==> src/rtl/date_time_counter_if.sv <==
// Calendar clock bundle: BCD date/time fields ([1] tens, [0] ones) plus day of week.
interface if_date_time;
  logic [1:0][3:0] second;
  logic [1:0][3:0] minute;
  logic [1:0][3:0] hour;
  logic [1:0][3:0] day;
  logic [1:0][3:0] month;
  logic [1:0][3:0] year;
  logic [2:0]      day_of_week;

  modport producer (output second, minute, hour, day, month, year, day_of_week);
  modport consumer (input  second, minute, hour, day, month, year, day_of_week);
endinterface

==> src/rtl/date_time_counter.sv <==
// BCD date/time counter for the 2000-2099 century, set from DCF77 telegrams,
// with a holdover window after which the time is reported as no longer synced.
module date_time_counter #(
  parameter int HOLDOVER_MIN = 1440
) (
  input  logic            clk,
  input  logic            reset_n,
  input  logic            tick_1hz,
  input  logic            load,
  input  logic [1:0][3:0] ld_minute,
  input  logic [1:0][3:0] ld_hour,
  input  logic [1:0][3:0] ld_day,
  input  logic [1:0][3:0] ld_month,
  input  logic [1:0][3:0] ld_year,
  input  logic [2:0]      ld_day_of_week,
  if_date_time.producer   clock,
  output logic            synced,
  output logic            load_err
);

  localparam logic [10:0] HOLD_LIM = 11'(HOLDOVER_MIN);

  function automatic logic [7:0] bcd_inc(input logic [7:0] v);
    logic [7:0] r;
    if (v[3:0] == 4'd9) r = {v[7:4] + 4'd1, 4'd0};
    else                r = {v[7:4], v[3:0] + 4'd1};
    return r;
  endfunction

  function automatic logic is_leap(input logic [7:0] y);
    logic r;
    if (!y[4]) r = (y[3:0] == 4'd0) || (y[3:0] == 4'd4) || (y[3:0] == 4'd8);
    else       r = (y[3:0] == 4'd2) || (y[3:0] == 4'd6);
    return r;
  endfunction

  function automatic logic [7:0] days_in_month(input logic [7:0] m, input logic [7:0] y);
    logic [7:0] r;
    case (m)
      8'h04, 8'h06, 8'h09, 8'h11: r = 8'h30;
      8'h02:                      r = is_leap(y) ? 8'h29 : 8'h28;
      default:                    r = 8'h31;
    endcase
    return r;
  endfunction

  function automatic logic digits_ok(input logic [7:0] v);
    return (v[7:4] <= 4'd9) && (v[3:0] <= 4'd9);
  endfunction

  logic [7:0]  sec_r, min_r, hour_r, day_r, mon_r, year_r;
  logic [2:0]  dow_r;
  logic [10:0] hold_r;
  logic        synced_r, load_err_r;

  logic min_carry_s, hour_carry_s, day_carry_s, mon_carry_s, year_carry_s;
  logic ld_fields_ok_s, accept_s, reject_s;

  // Whole carry chain resolves combinationally so every field updates on the same edge.
  assign min_carry_s  = tick_1hz     && (sec_r  == 8'h59);
  assign hour_carry_s = min_carry_s  && (min_r  == 8'h59);
  assign day_carry_s  = hour_carry_s && (hour_r == 8'h23);
  assign mon_carry_s  = day_carry_s  && (day_r  >= days_in_month(mon_r, year_r));
  assign year_carry_s = mon_carry_s  && (mon_r  == 8'h12);

  assign ld_fields_ok_s = digits_ok(ld_minute) && digits_ok(ld_hour) && digits_ok(ld_day)
                       && digits_ok(ld_month) && digits_ok(ld_year)
                       && (ld_minute <= 8'h59) && (ld_hour <= 8'h23)
                       && (ld_month >= 8'h01) && (ld_month <= 8'h12)
                       && (ld_day >= 8'h01) && (ld_day <= days_in_month(ld_month, ld_year))
                       && (ld_day_of_week != 3'd0);
  assign accept_s = load && ld_fields_ok_s;
  assign reject_s = load && !ld_fields_ok_s;

  // Time/date registers, holdover tracking and load error strobe.
  always_ff @(posedge clk or negedge reset_n) begin
    if (!reset_n) begin
      sec_r      <= 8'h00;
      min_r      <= 8'h00;
      hour_r     <= 8'h00;
      day_r      <= 8'h01;
      mon_r      <= 8'h01;
      year_r     <= 8'h00;
      dow_r      <= 3'd0;
      hold_r     <= 11'd0;
      synced_r   <= 1'b0;
      load_err_r <= 1'b0;
    end else begin
      load_err_r <= reject_s;
      if (accept_s) begin
        sec_r    <= 8'h00;
        min_r    <= ld_minute;
        hour_r   <= ld_hour;
        day_r    <= ld_day;
        mon_r    <= ld_month;
        year_r   <= ld_year;
        dow_r    <= ld_day_of_week;
        hold_r   <= 11'd0;
        synced_r <= 1'b1;
      end else begin
        if (tick_1hz)     sec_r  <= (sec_r  == 8'h59) ? 8'h00 : bcd_inc(sec_r);
        if (min_carry_s)  min_r  <= (min_r  == 8'h59) ? 8'h00 : bcd_inc(min_r);
        if (hour_carry_s) hour_r <= (hour_r == 8'h23) ? 8'h00 : bcd_inc(hour_r);
        if (day_carry_s)  day_r  <= mon_carry_s ? 8'h01 : bcd_inc(day_r);
        if (mon_carry_s)  mon_r  <= (mon_r  == 8'h12) ? 8'h01 : bcd_inc(mon_r);
        if (year_carry_s) year_r <= (year_r == 8'h99) ? 8'h00 : bcd_inc(year_r);
        // An unknown weekday (0) is kept as unknown.
        if (day_carry_s && (dow_r != 3'd0)) dow_r <= (dow_r == 3'd7) ? 3'd1 : dow_r + 3'd1;
        if (min_carry_s && (hold_r != 11'h7FF)) hold_r <= hold_r + 11'd1;
        if (hold_r >= HOLD_LIM) synced_r <= 1'b0;
      end
    end
  end

  assign clock.second      = sec_r;
  assign clock.minute      = min_r;
  assign clock.hour        = hour_r;
  assign clock.day         = day_r;
  assign clock.month       = mon_r;
  assign clock.year        = year_r;
  assign clock.day_of_week = dow_r;
  assign synced            = synced_r;
  assign load_err          = load_err_r;

endmodule

==> src/flat_wrapper.sv <==
// flat-port wrapper written by rule: the top's interface ports become plain ports
module date_time_counter_flat 
#(
  parameter int HOLDOVER_MIN = 1440
)
  (clk, reset_n, tick_1hz, load, ld_minute, ld_hour, ld_day, ld_month, ld_year, ld_day_of_week, synced, load_err, clock_second, clock_minute, clock_hour, clock_day, clock_month, clock_year, clock_day_of_week);
  if_date_time clock_i ();
  input  logic clk;
  input  logic reset_n;
  input  logic tick_1hz;
  input  logic load;
  input  logic [1:0][3:0] ld_minute;
  input  logic [1:0][3:0] ld_hour;
  input  logic [1:0][3:0] ld_day;
  input  logic [1:0][3:0] ld_month;
  input  logic [1:0][3:0] ld_year;
  input  logic [2:0] ld_day_of_week;
  output logic synced;
  output logic load_err;
  output wire logic [$bits(clock_i.second)-1:0] clock_second;
  output wire logic [$bits(clock_i.minute)-1:0] clock_minute;
  output wire logic [$bits(clock_i.hour)-1:0] clock_hour;
  output wire logic [$bits(clock_i.day)-1:0] clock_day;
  output wire logic [$bits(clock_i.month)-1:0] clock_month;
  output wire logic [$bits(clock_i.year)-1:0] clock_year;
  output wire logic [$bits(clock_i.day_of_week)-1:0] clock_day_of_week;
  assign clock_second = clock_i.second;
  assign clock_minute = clock_i.minute;
  assign clock_hour = clock_i.hour;
  assign clock_day = clock_i.day;
  assign clock_month = clock_i.month;
  assign clock_year = clock_i.year;
  assign clock_day_of_week = clock_i.day_of_week;
  date_time_counter #(.HOLDOVER_MIN(HOLDOVER_MIN)) u_core (.clk(clk), .reset_n(reset_n), .tick_1hz(tick_1hz), .load(load), .ld_minute(ld_minute), .ld_hour(ld_hour), .ld_day(ld_day), .ld_month(ld_month), .ld_year(ld_year), .ld_day_of_week(ld_day_of_week), .clock(clock_i), .synced(synced), .load_err(load_err));
endmodule
==> config.mk <==
export PLATFORM = asap7
export DESIGN_NAME = date_time_counter_flat
export DESIGN_NICKNAME = d
export VERILOG_FILES = /design/src/rtl/date_time_counter_if.sv /design/src/rtl/date_time_counter.sv /design/src/flat_wrapper.sv
export SDC_FILE = /design/constraint.sdc
export NUM_CORES = 1
export LEC_CHECK = 0
export CAP_MARGIN = 0
export CORE_MARGIN = 3
export CORE_UTILIZATION = 45
export CORNER = TC
export CTS_BUF_LIST = BUFx4_ASAP7_75t_R BUFx8_ASAP7_75t_R
export CTS_CLUSTER_SIZE = 40
export DETAILED_ROUTE_END_ITERATION = 10
export DONT_BUFFER_PORTS = 1
export RECOVER_POWER = 25
export SYNTH_ARGS = -nofsm -noshare
export SYNTH_HDL_FRONTEND = slang
export SYNTH_SLANG_ARGS = --single-unit
==> constraint.sdc <==
# times in ps, capacitances in fF
create_clock -name clk -period 680 [get_ports clk]
set_input_delay 34 -clock clk [delete_from_list [all_inputs] [get_ports clk]]
set_output_delay 34 -clock clk [all_outputs]
set_load 0.5 [all_outputs]
==> impl_metrics.toml, run 1 <==
[clocking]
cts.sinks = 64
cts_buffers = 9
cts.clk_slew.worst_paths_ps = 24
cts_tree = "built"
cts_setup_buffers = 0
root_buffer = "BUFx4"
clock_path_buffers = 2
cts-htree-levels = 3
clk-insertion-delay-late_ps = 65

[route]
dr_wl_m4_um = 348
drtIter0Drc = 186
drtPass1Iterations = 4
vias = 5847
ant_nets = 0
routed-wl-m3_um = 847
routedWlPerCell_um = 2.66
drc = 0
drt_wl_total_um = 2000
via_per_inst = 7.75
m2_length_um = 714

[floorplan]
rows = 45
die-area_sq_um = 341
initial_core_util = 0.463
io_pins = 100
chipWidth_um = 18.5
fp.coreArea_sq_um = 151
die_y_um = 18.5

[place]
placedCellCount = 664
port_buffers = 0
placed_area_sq_um = 73.3
dpl.hpwl_um = 1460
place_congestion = 0.564

[job]
drv_cap = 0

[critical_path]
crit_arrival_ps = 448
critPathRequiredTime_ps = 728
critPathKind = "register to register"
startpoint_type = "register"
reg2reg_slack_ps = 280
crit_chain = "INVx5 -> AND5x2 -> AND4x2 -> AND2x2 -> AND2x2 -> AND5x1 -> OR3x1"
worstSetupEndpointType = "register"
crit_path_max_fanout = 14
crit_slowest_cell = "DFFASRHQNx1"
cp_num_buf_inv = 1
crit_path_frequent_cell = "AND2x2"
critical_path.top_delay_family = "simple AND/OR/NAND/NOR gates"
slowest_delay_ps = 84

[status]
outcome = "completed"

[cells_and_area]
fillers = 816
finalCoreUtilization = 0.531
area_growth_pct = 14.7
seqCellArea_sq_um = 24.3
multiInputGateArea_sq_um = 40.3
design_area_sq_um = 80.2
drive_above_1_share = 0.361
final_common_cell = "BUFx2"
diodes = 0
layout_common_cells = "74 x BUFx2, 64 x DFFASRHQNx1, 64 x TIEHIx1, 58 x INVx1, 37 x OR3x1"
stdcell_count = 754
fin_nets = 706

[yosys]
ys_seq_area_frac = 0.347
synthCells = 532
syn-cell-area_sq_um = 69.9
ys_ff_latch = 64
ys_async_sr_fraction = 1.00
yosysUniqueCellTypes = 47
yosysWarnings = 1
syn_area_per_cell_sq_um = 0.131
ys.flop_type = "DFFASRHQNx1"

[global_route]
grt_overflow_total = 0
grtUsagem3 = 0.117
grtUsagem2 = 0.153
grtUsageTotal = 0.0689
grt_pass1_vias = 4944
grt_start_max_net_pins = 56
grt_util_m4 = 0.0457
busiest_layer = "M2"
grt_pass1_wl_um = 2930

[timing]
period_share = 0.588
setup_tns_ps = 0
slew_viol_final = 0
worst_pin_slew_ps = 267
min_period_ps = 400
finalClockSkew_ps = 4.22
fmax_ghz = 2.50
grt_setup_unrepaired = "no"
final-setup-viol-count = 0
finalHoldViolations = 0
timing.slew.headroom = 0.166
whs_ps = 2.95

[hold_path]
hp-class = "input port to register"

[power]
p_leak_uw = 0.0703
vdd_drop_max_mv = 1.06
power.density_nw_per_um2 = 3190
through the flow:
step	power, uW	setup slack [ps]
final	256	280
after global routing	265	273
after global placement	173	290
after detailed placement	174	286
after CTS	258	284
after floorplan	167	331
report_power, final:
group	internal, uW	switching (uW)
clock network	28.2	46.9
logic	33.6	31.1
registers	102	13.8
total	164	91.7
synth_stat cells, types with 4 or more instances:
master | count | area, sq um
DFFASRHQNx1 | 64 | 24.3
INVx1 | 58 | 2.54
OR3x1 | 37 | 3.24
AO21x1 | 34 | 2.97
AND2x2 | 30 | 2.62
OA21x2 | 25 | 2.55
OR4x1 | 25 | 2.55
AND3x1 | 23 | 2.01
NAND2x1 | 22 | 1.92
NOR2x1 | 21 | 1.84
OA211x2 | 21 | 2.45
XNOR2x2 | 20 | 3.21
AOI21x1 | 17 | 1.98
AND4x1 | 14 | 1.43
OAI21x1 | 11 | 1.28
OR2x2 | 11 | 0.962
AND4x2 | 9 | 1.05
AND5x1 | 9 | 1.05
INVx2 | 9 | 0.525
BUFx2 | 8 | 0.583
BUFx3 | 7 | 0.612
NAND3x1 | 5 | 0.802
XOR2x2 | 5 | 0.802
AO32x1 | 4 | 0.467
BUFx6f | 4 | 0.583
OA22x2 | 4 | 0.583
layer usage:
metal / part of all wire / vias to the layer above
M5: 0.046 / 2
M6: 0 / 0
M7: 0 / -
M3: 0.42 / 497
M4: 0.17 / 74
M2: 0.36 / 3191
M1: - / 2083
state kept, by name (all words and copies together) (netlist names):
register                  flops
u_core.synced                 1
u_core.clock.day              8
u_core.clock.hour             8
u_core.clock.day_of_week      3
u_core.clock.month            8
u_core.clock.minute           8
u_core.load_err               1
u_core.hold_r                11
u_core.clock.second           8
u_core.clock.year             8
worst paths after layout:
check                                             from                     end  cells after the start
worst max-delay path            u_core.clock.second[0]    u_core.clock.year[6]                      7
worst min-delay path                      ld_minute[4]  u_core.clock.minute[4]                      4
worst max register to register  u_core.clock.second[0]    u_core.clock.year[6]                      7
worst min register to register     u_core.clock.day[7]     u_core.clock.day[7]                      1
max in group asynchronous                      reset_n     u_core.clock.day[3]                      5
min in group asynchronous                      reset_n  u_core.clock.second[1]                      4
worst register-to-register path: cells and delay by family, from the launching register on:
kind,cells,stage delay (ps)
AND/OR/NAND/NOR,6,280
buffers and inverters,1,20
flip-flops,1,84
logic make-up (layout without fill, tap and decap cells):
kind of cell	count (synthesis)	after routing	synth area share
AO/OA/AOI/OAI	129	129	0.206
flip-flops	64	64	0.347
XOR/XNOR	26	26	0.0598
AND/OR/NAND/NOR	221	221	0.311
buffers and inverters	91	160	0.0761
other	1	64	0.000625
area by class of cell:
type	instances	area share
timing repair buffer	74	0.0673
clock buffer	9	0.0115
sequential	64	0.303
clock inverter	7	0.00709
inverter	70	0.0413
tie	64	0.0349
tap	90	0.0327
multi-input combinational	376	0.503
repair_timing:
| action | in CTS | in global routing |
|---|---|---|
| setup endpoints to repair | 0 | 0 |
| endpoints found under the hold margin | 103 | 3 |
| hold buffers | 71 | 3 |
Power figures use the tool's default switching activity.
==> run 2: changes to the inputs <==
- ABC_AREA: unset -> 1
- clock period: 680 -> 400 ps (I/O delays scaled with it)
==> run 2 against run 1 <==
- critical path depth grew 4
- total power grew 45%
- count of clock-buffer cells in the layout grew 4
- final area grew 17%
- synthesized area grew 17%
- worst hold slack gained 1.7 ps
- first-iteration DRC count shrank 56%
- core utilization shrank 0.28 points
- non-clock buffer count grew 26
- maximum frequency grew 5.7%
==> impl_metrics.toml, run 2 <==
[floorplan]
rows = 49
fp.coreArea_sq_um = 178
io_pins = 100
initial_core_util = 0.460
die-area_sq_um = 380
die_y_um = 19.5
chipWidth_um = 19.5

[timing]
timing.slew.headroom = 0.0431
period_share = 0.946
fmax_ghz = 2.64
worst_pin_slew_ps = 306
grt_setup_unrepaired = "no"
final-setup-viol-count = 0
whs_ps = 4.67
finalHoldViolations = 0
slew_viol_final = 0
min_period_ps = 378
setup_tns_ps = 0
finalClockSkew_ps = 3.94
postLayoutSetupSlackWorst_ps = 21.7

[power]
p_leak_uw = 0.0796
power.density_nw_per_um2 = 3960
vdd_drop_max_mv = 1.85

[critical_path]
crit_slowest_cell = "DFFASRHQNx1"
crit_path_max_fanout = 9
worstSetupEndpointType = "register"
critPathKind = "register to register"
reg2reg_slack_ps = 22
slowest_delay_ps = 76
critPathRequiredTime_ps = 446
crit_arrival_ps = 425
crit_chain = "INVx3 -> AND4x1 -> AND3x1 -> NAND2x1 -> NOR2x1 -> OAI21x1 -> NAND2x1 -> BUFx3 -> NOR2x1 -> AOI21x1 -> BUFx2"
startpoint_type = "register"

[global_route]
grt_overflow_total = 0
grtUsageTotal = 0.0644
grt_start_max_net_pins = 65
grt_util_m4 = 0.0321
busiest_layer = "M3"
grt_pass1_wl_um = 3150
grtUsagem3 = 0.132
grtUsagem2 = 0.125
grt_pass1_vias = 6030

[yosys]
ys.flop_type = "DFFASRHQNx1"
syn_area_per_cell_sq_um = 0.121
synth_compound_area_frac = 0.225
ys_ff_latch = 64
synthAdderAreaFrac = 0
ys_top_cells_by_area = "DFFASRHQNx1 30%, OAI21x1 9.6%, NAND2x1 9.4%, NOR2x1 9.3%, AOI21x1 7.3%"
synth_xor_area_frac = 0.0608
ys_seq_area_frac = 0.297
synth_common_cells = "103 x INVx1, 88 x NAND2x1, 87 x NOR2x1"
synthCells = 675
ys_async_sr_fraction = 1.00
yosysMostFrequentCell = "INVx1"
yosysWarnings = 1
synth_area_leader_cell = "DFFASRHQNx1"
synth_comb_area_leader = "simple AND/OR/NAND/NOR gates"
syn-cell-area_sq_um = 81.8
synth_simple_gate_area_frac = 0.320
yosysUniqueCellTypes = 34
synth_top_area_frac = 0.297

[clocking]
root_buffer = "BUFx4"
cts.clk_slew.worst_paths_ps = 21
clock_path_buffers = 2
cts-htree-levels = 3
clk-insertion-delay-late_ps = 63
cts.sinks = 64
cts_buffers = 9
cts_tree = "built"

[route]
drt_wl_total_um = 2060
drc = 0
routedWlPerCell_um = 2.22
via_per_inst = 6.74
drtIter0Drc = 81
vias = 6259
drtPass1Iterations = 4
ant_nets = 0

[place]
dpl.hpwl_um = 1610
port_buffers = 0
place_ws_ps = 26.0
place_congestion = 0.580

[hold_path]
hp-class = "input port to register"

[cells_and_area]
largest-register = "u_core.hold_r"
final_common_cell = "INVx1"
area_growth_pct = 14.9
finalCoreUtilization = 0.529
fin_nets = 872
largest_reg_flops = 11
fillers = 988
drive_above_1_share = 0.240
diodes = 0
layout_common_cells = "103 x INVx1, 88 x NAND2x1, 88 x BUFx2, 87 x NOR2x1, 67 x OAI21x1"

[status]
outcome = "completed"

[job]
drv_cap = 0
run 2: critical path: cells and delay by family, from the launching register on:
kind | cells | cell delay [ps]
buf+inv | 3 | 78
flops | 1 | 76
simple gates | 6 | 169
compound gates | 2 | 36
run 2: kinds of logic after synthesis:
group	Yosys count
buf+inv	139
flops	64
other cells	1
compound gates	165
xor+xnor	31
simple gates	275
run 2: report_power, final:
part / switching [uW] / internal, uW / total (uW)
logic: 47.1 / 35.0 / 82.1
clock network: 69.6 / 67.9 / 137
registers: 11.3 / 141 / 152
total: 128 / 244 / 372
run 2: area by class of cell:
cell class                      instances  area (sq um)  share of cell area
Multi-Input combinational cell        471          49.6               0.527
Sequential cell                        64          24.3               0.258
Timing Repair Buffer                  100          7.65              0.0814
Inverter                              115          5.23              0.0557
Tap cell                               98          2.86              0.0304
Tie cell                               64          2.80              0.0298
Clock buffer                           13          1.47              0.0157
Clock inverter                          3         0.190             0.00202
run 2: metal layers:
layer,vias up,wire (um)
M5,2,113
M1,2390,-
M4,77,233
M7,-,0
M3,316,994
M6,0,0
M2,3474,720
run 2: worst paths after layout:
path,depth (start not counted),to,start
max,11,u_core.clock.month[1],u_core.clock.second[0]
min,5,u_core.clock.minute[4],ld_minute[4]
max reg2reg,11,u_core.clock.month[1],u_core.clock.second[0]
min reg2reg,1,u_core.clock.minute[2],u_core.clock.minute[2]
max in group asynchronous,3,u_core.clock.day[0],reset_n
min in group asynchronous,3,u_core.clock.year[2],reset_n
run 2: repair_timing:
item,4_1_cts,5_1_grt
endpoints found under the setup margin,0,3
hold buffers,89,0
setup buffers,0,1
endpoints found under the hold margin,105,0
run 2: through the flow:
stage / cells / power, uW / instance area (sq um)
2_1_floorplan: 738 / 218 / 84.6
3_3_place_gp: 822 / 223 / 85.8
3_5_place_dp: 822 / 225 / 85.8
4_1_cts: 927 / 377 / 94.1
5_1_grt: 928 / 387 / 94.0
6_report: 928 / 372 / 94.0
==> run 3: changes to the inputs <==
- REMOVE_ABC_BUFFERS: unset -> 1
==> run 3 against run 2 <==
- setup slack worse by 2.4 ps
- non-clock buffer count is 8 higher
- clock power hardly changed
==> impl_metrics.toml, run 3 (synthesis gave the netlist of run 2 again) <==
[power]
p_comb_frac = 0.224
p_leak_uw = 0.0802
power.density_nw_per_um2 = 3950
p_switching_uw = 135
internal_power_uw = 239
sw_frac_of_total = 0.360
p_clk_frac = 0.367
p_seq_frac = 0.409
vdd_drop_max_mv = 1.24

[status]
outcome = "completed"

[global_route]
grt_pass1_vias = 5914
grt_start_max_net_pins = 64
grt_overflow_total = 0
grtUsageTotal = 0.0665
grt_pass1_wl_um = 3210

[timing]
finalHoldViolations = 0
min_period_ps = 381
worst_pin_slew_ps = 296
fmax_ghz = 2.63
slew_viol_final = 0
whs_ps = 3.19
grt_setup_unrepaired = "no"
timing.slew.headroom = 0.0741
final-setup-viol-count = 0
period_share = 0.952
finalClockSkew_ps = 5.31

[floorplan]
io_pins = 100
chipWidth_um = 19.5
die-area_sq_um = 380
fp.coreArea_sq_um = 178
die_y_um = 19.5
rows = 49
initial_core_util = 0.460

[place]
place_congestion = 0.564
dpl.hpwl_um = 1600
port_buffers = 0
placed_area_sq_um = 85.9

[route]
drtIter0Drc = 101
drc = 0
routedWlPerCell_um = 2.24
ant_nets = 0
drtPass1Iterations = 3
via_per_inst = 6.68
vias = 6248
drt_wl_total_um = 2090

[critical_path]
critical_path.top_delay_family = "compound AO/OA/AOI/OAI gates"
critPathRequiredTime_ps = 447
crit_path_frequent_cell = "AOI21x1"
cp_num_buf_inv = 4
crit_arrival_ps = 428
worstSetupEndpointType = "register"
crit_chain = "INVx2 -> NOR2x1 -> NAND2x2 -> INVx2 -> OAI21x1 -> AOI21x1 -> OAI21x1 -> AOI21x1 -> NOR2x1 -> AOI21x1 -> BUFx2 -> AOI21x1 -> BUFx2"
startpoint_type = "register"
crit_slowest_cell = "DFFASRHQNx1"
critPathKind = "register to register"
slowest_delay_ps = 82
crit_path_max_fanout = 5

[cells_and_area]
drive_above_1_share = 0.249
final_common_cell = "INVx1"
area_growth_pct = 15.6
diodes = 0
fillers = 966
largest_reg_flops = 11
fin_nets = 880
layout_common_cells = "103 x INVx1, 94 x BUFx2, 87 x NOR2x1, 86 x NAND2x1, 67 x OAI21x1"
largest-register = "u_core.hold_r"
design_area_sq_um = 94.6

[hold_path]
hp-class = "input port to register"

[clocking]
cts-htree-levels = 3
cts_tree = "built"
clk-insertion-delay-late_ps = 65
clock_path_buffers = 2
root_buffer = "BUFx4"
cts_buffers = 9
cts.sinks = 64
cts.clk_slew.worst_paths_ps = 24

[job]
drv_cap = 0
==> run 3: layout make-up <==
type	instances	area, sq um	share of cell area
flip-flops and latches	64	24.3	0.256
inverters	115	5.23	0.0553
clock buffers	11	1.27	0.0134
multi-input cells	471	49.7	0.525
clock inverters	5	0.365	0.00385
tie cells	64	2.80	0.0296
well taps	98	2.86	0.0302
repair buffers	108	8.15	0.0861
==> run 3: final timing paths <==
| check | to | depth (start not counted) | slack [ps] | from |
|---|---|---|---|---|
| min in group asynchronous | u_core.clock.month[0] | 5 | 19 | reset_n |
| max in group asynchronous | u_core.clock.day[0] | 5 | 202 | reset_n |
| worst min-delay path | u_core.clock.hour[0] | 4 | 3 | ld_hour[0] |
| worst min register to register | u_core.clock.minute[2] | 1 | 60 | u_core.clock.minute[2] |
| worst max-delay path | u_core.clock.month[3] | 13 | 19 | u_core.clock.month[1] |
| worst max register to register | u_core.clock.month[3] | 13 | 19 | u_core.clock.month[1] |
==> run 3: power groups by stage <==
stage	Clock, uW	Sequential (uW)	Combinational [uW]
2_1_floorplan	0	155	60.8
3_3_place_gp	0	156	66.7
3_5_place_dp	0	156	67.6
4_1_cts	139	152	84.9
5_1_grt	146	153	89.7
6_report	137	153	83.6
==> run 3: tightest hold or removal path, cell delays in order <==
cell and delay (ps):
BUFx2 16, AND3x1 14, BUFx2 17, AO21x1 17
==> run 3: metal layers <==
metal  vias up  wire length [um]  track usage
M1        2406                 -            -
M2        3424               745        0.142
M3         353               962        0.125
M4          65               294       0.0366
M5           0                91       0.0216
M6           0                 0            0
M7           -                 0            0
==> run 3: timing repair <==
item | 4_1_cts | 5_1_grt
setup endpoints to repair | 0 | 3
hold endpoints to repair | 106 | 0
hold buffers | 95 | 0
setup buffers | 0 | 0
==> run 3: per-stage QoR <==
step                      setup WS [ps]  setup TNS (ps)  power [uW]  instances  utilization
after floorplan                    -158           -2450         216        714            -
after global placement             26.5               0         223        825        0.483
after detailed placement           21.2               0         224        825        0.483
after CTS                          6.22               0         376        936        0.532
after global routing              0.715               0         389        936        0.532
final                              19.3               0         373        936        0.532
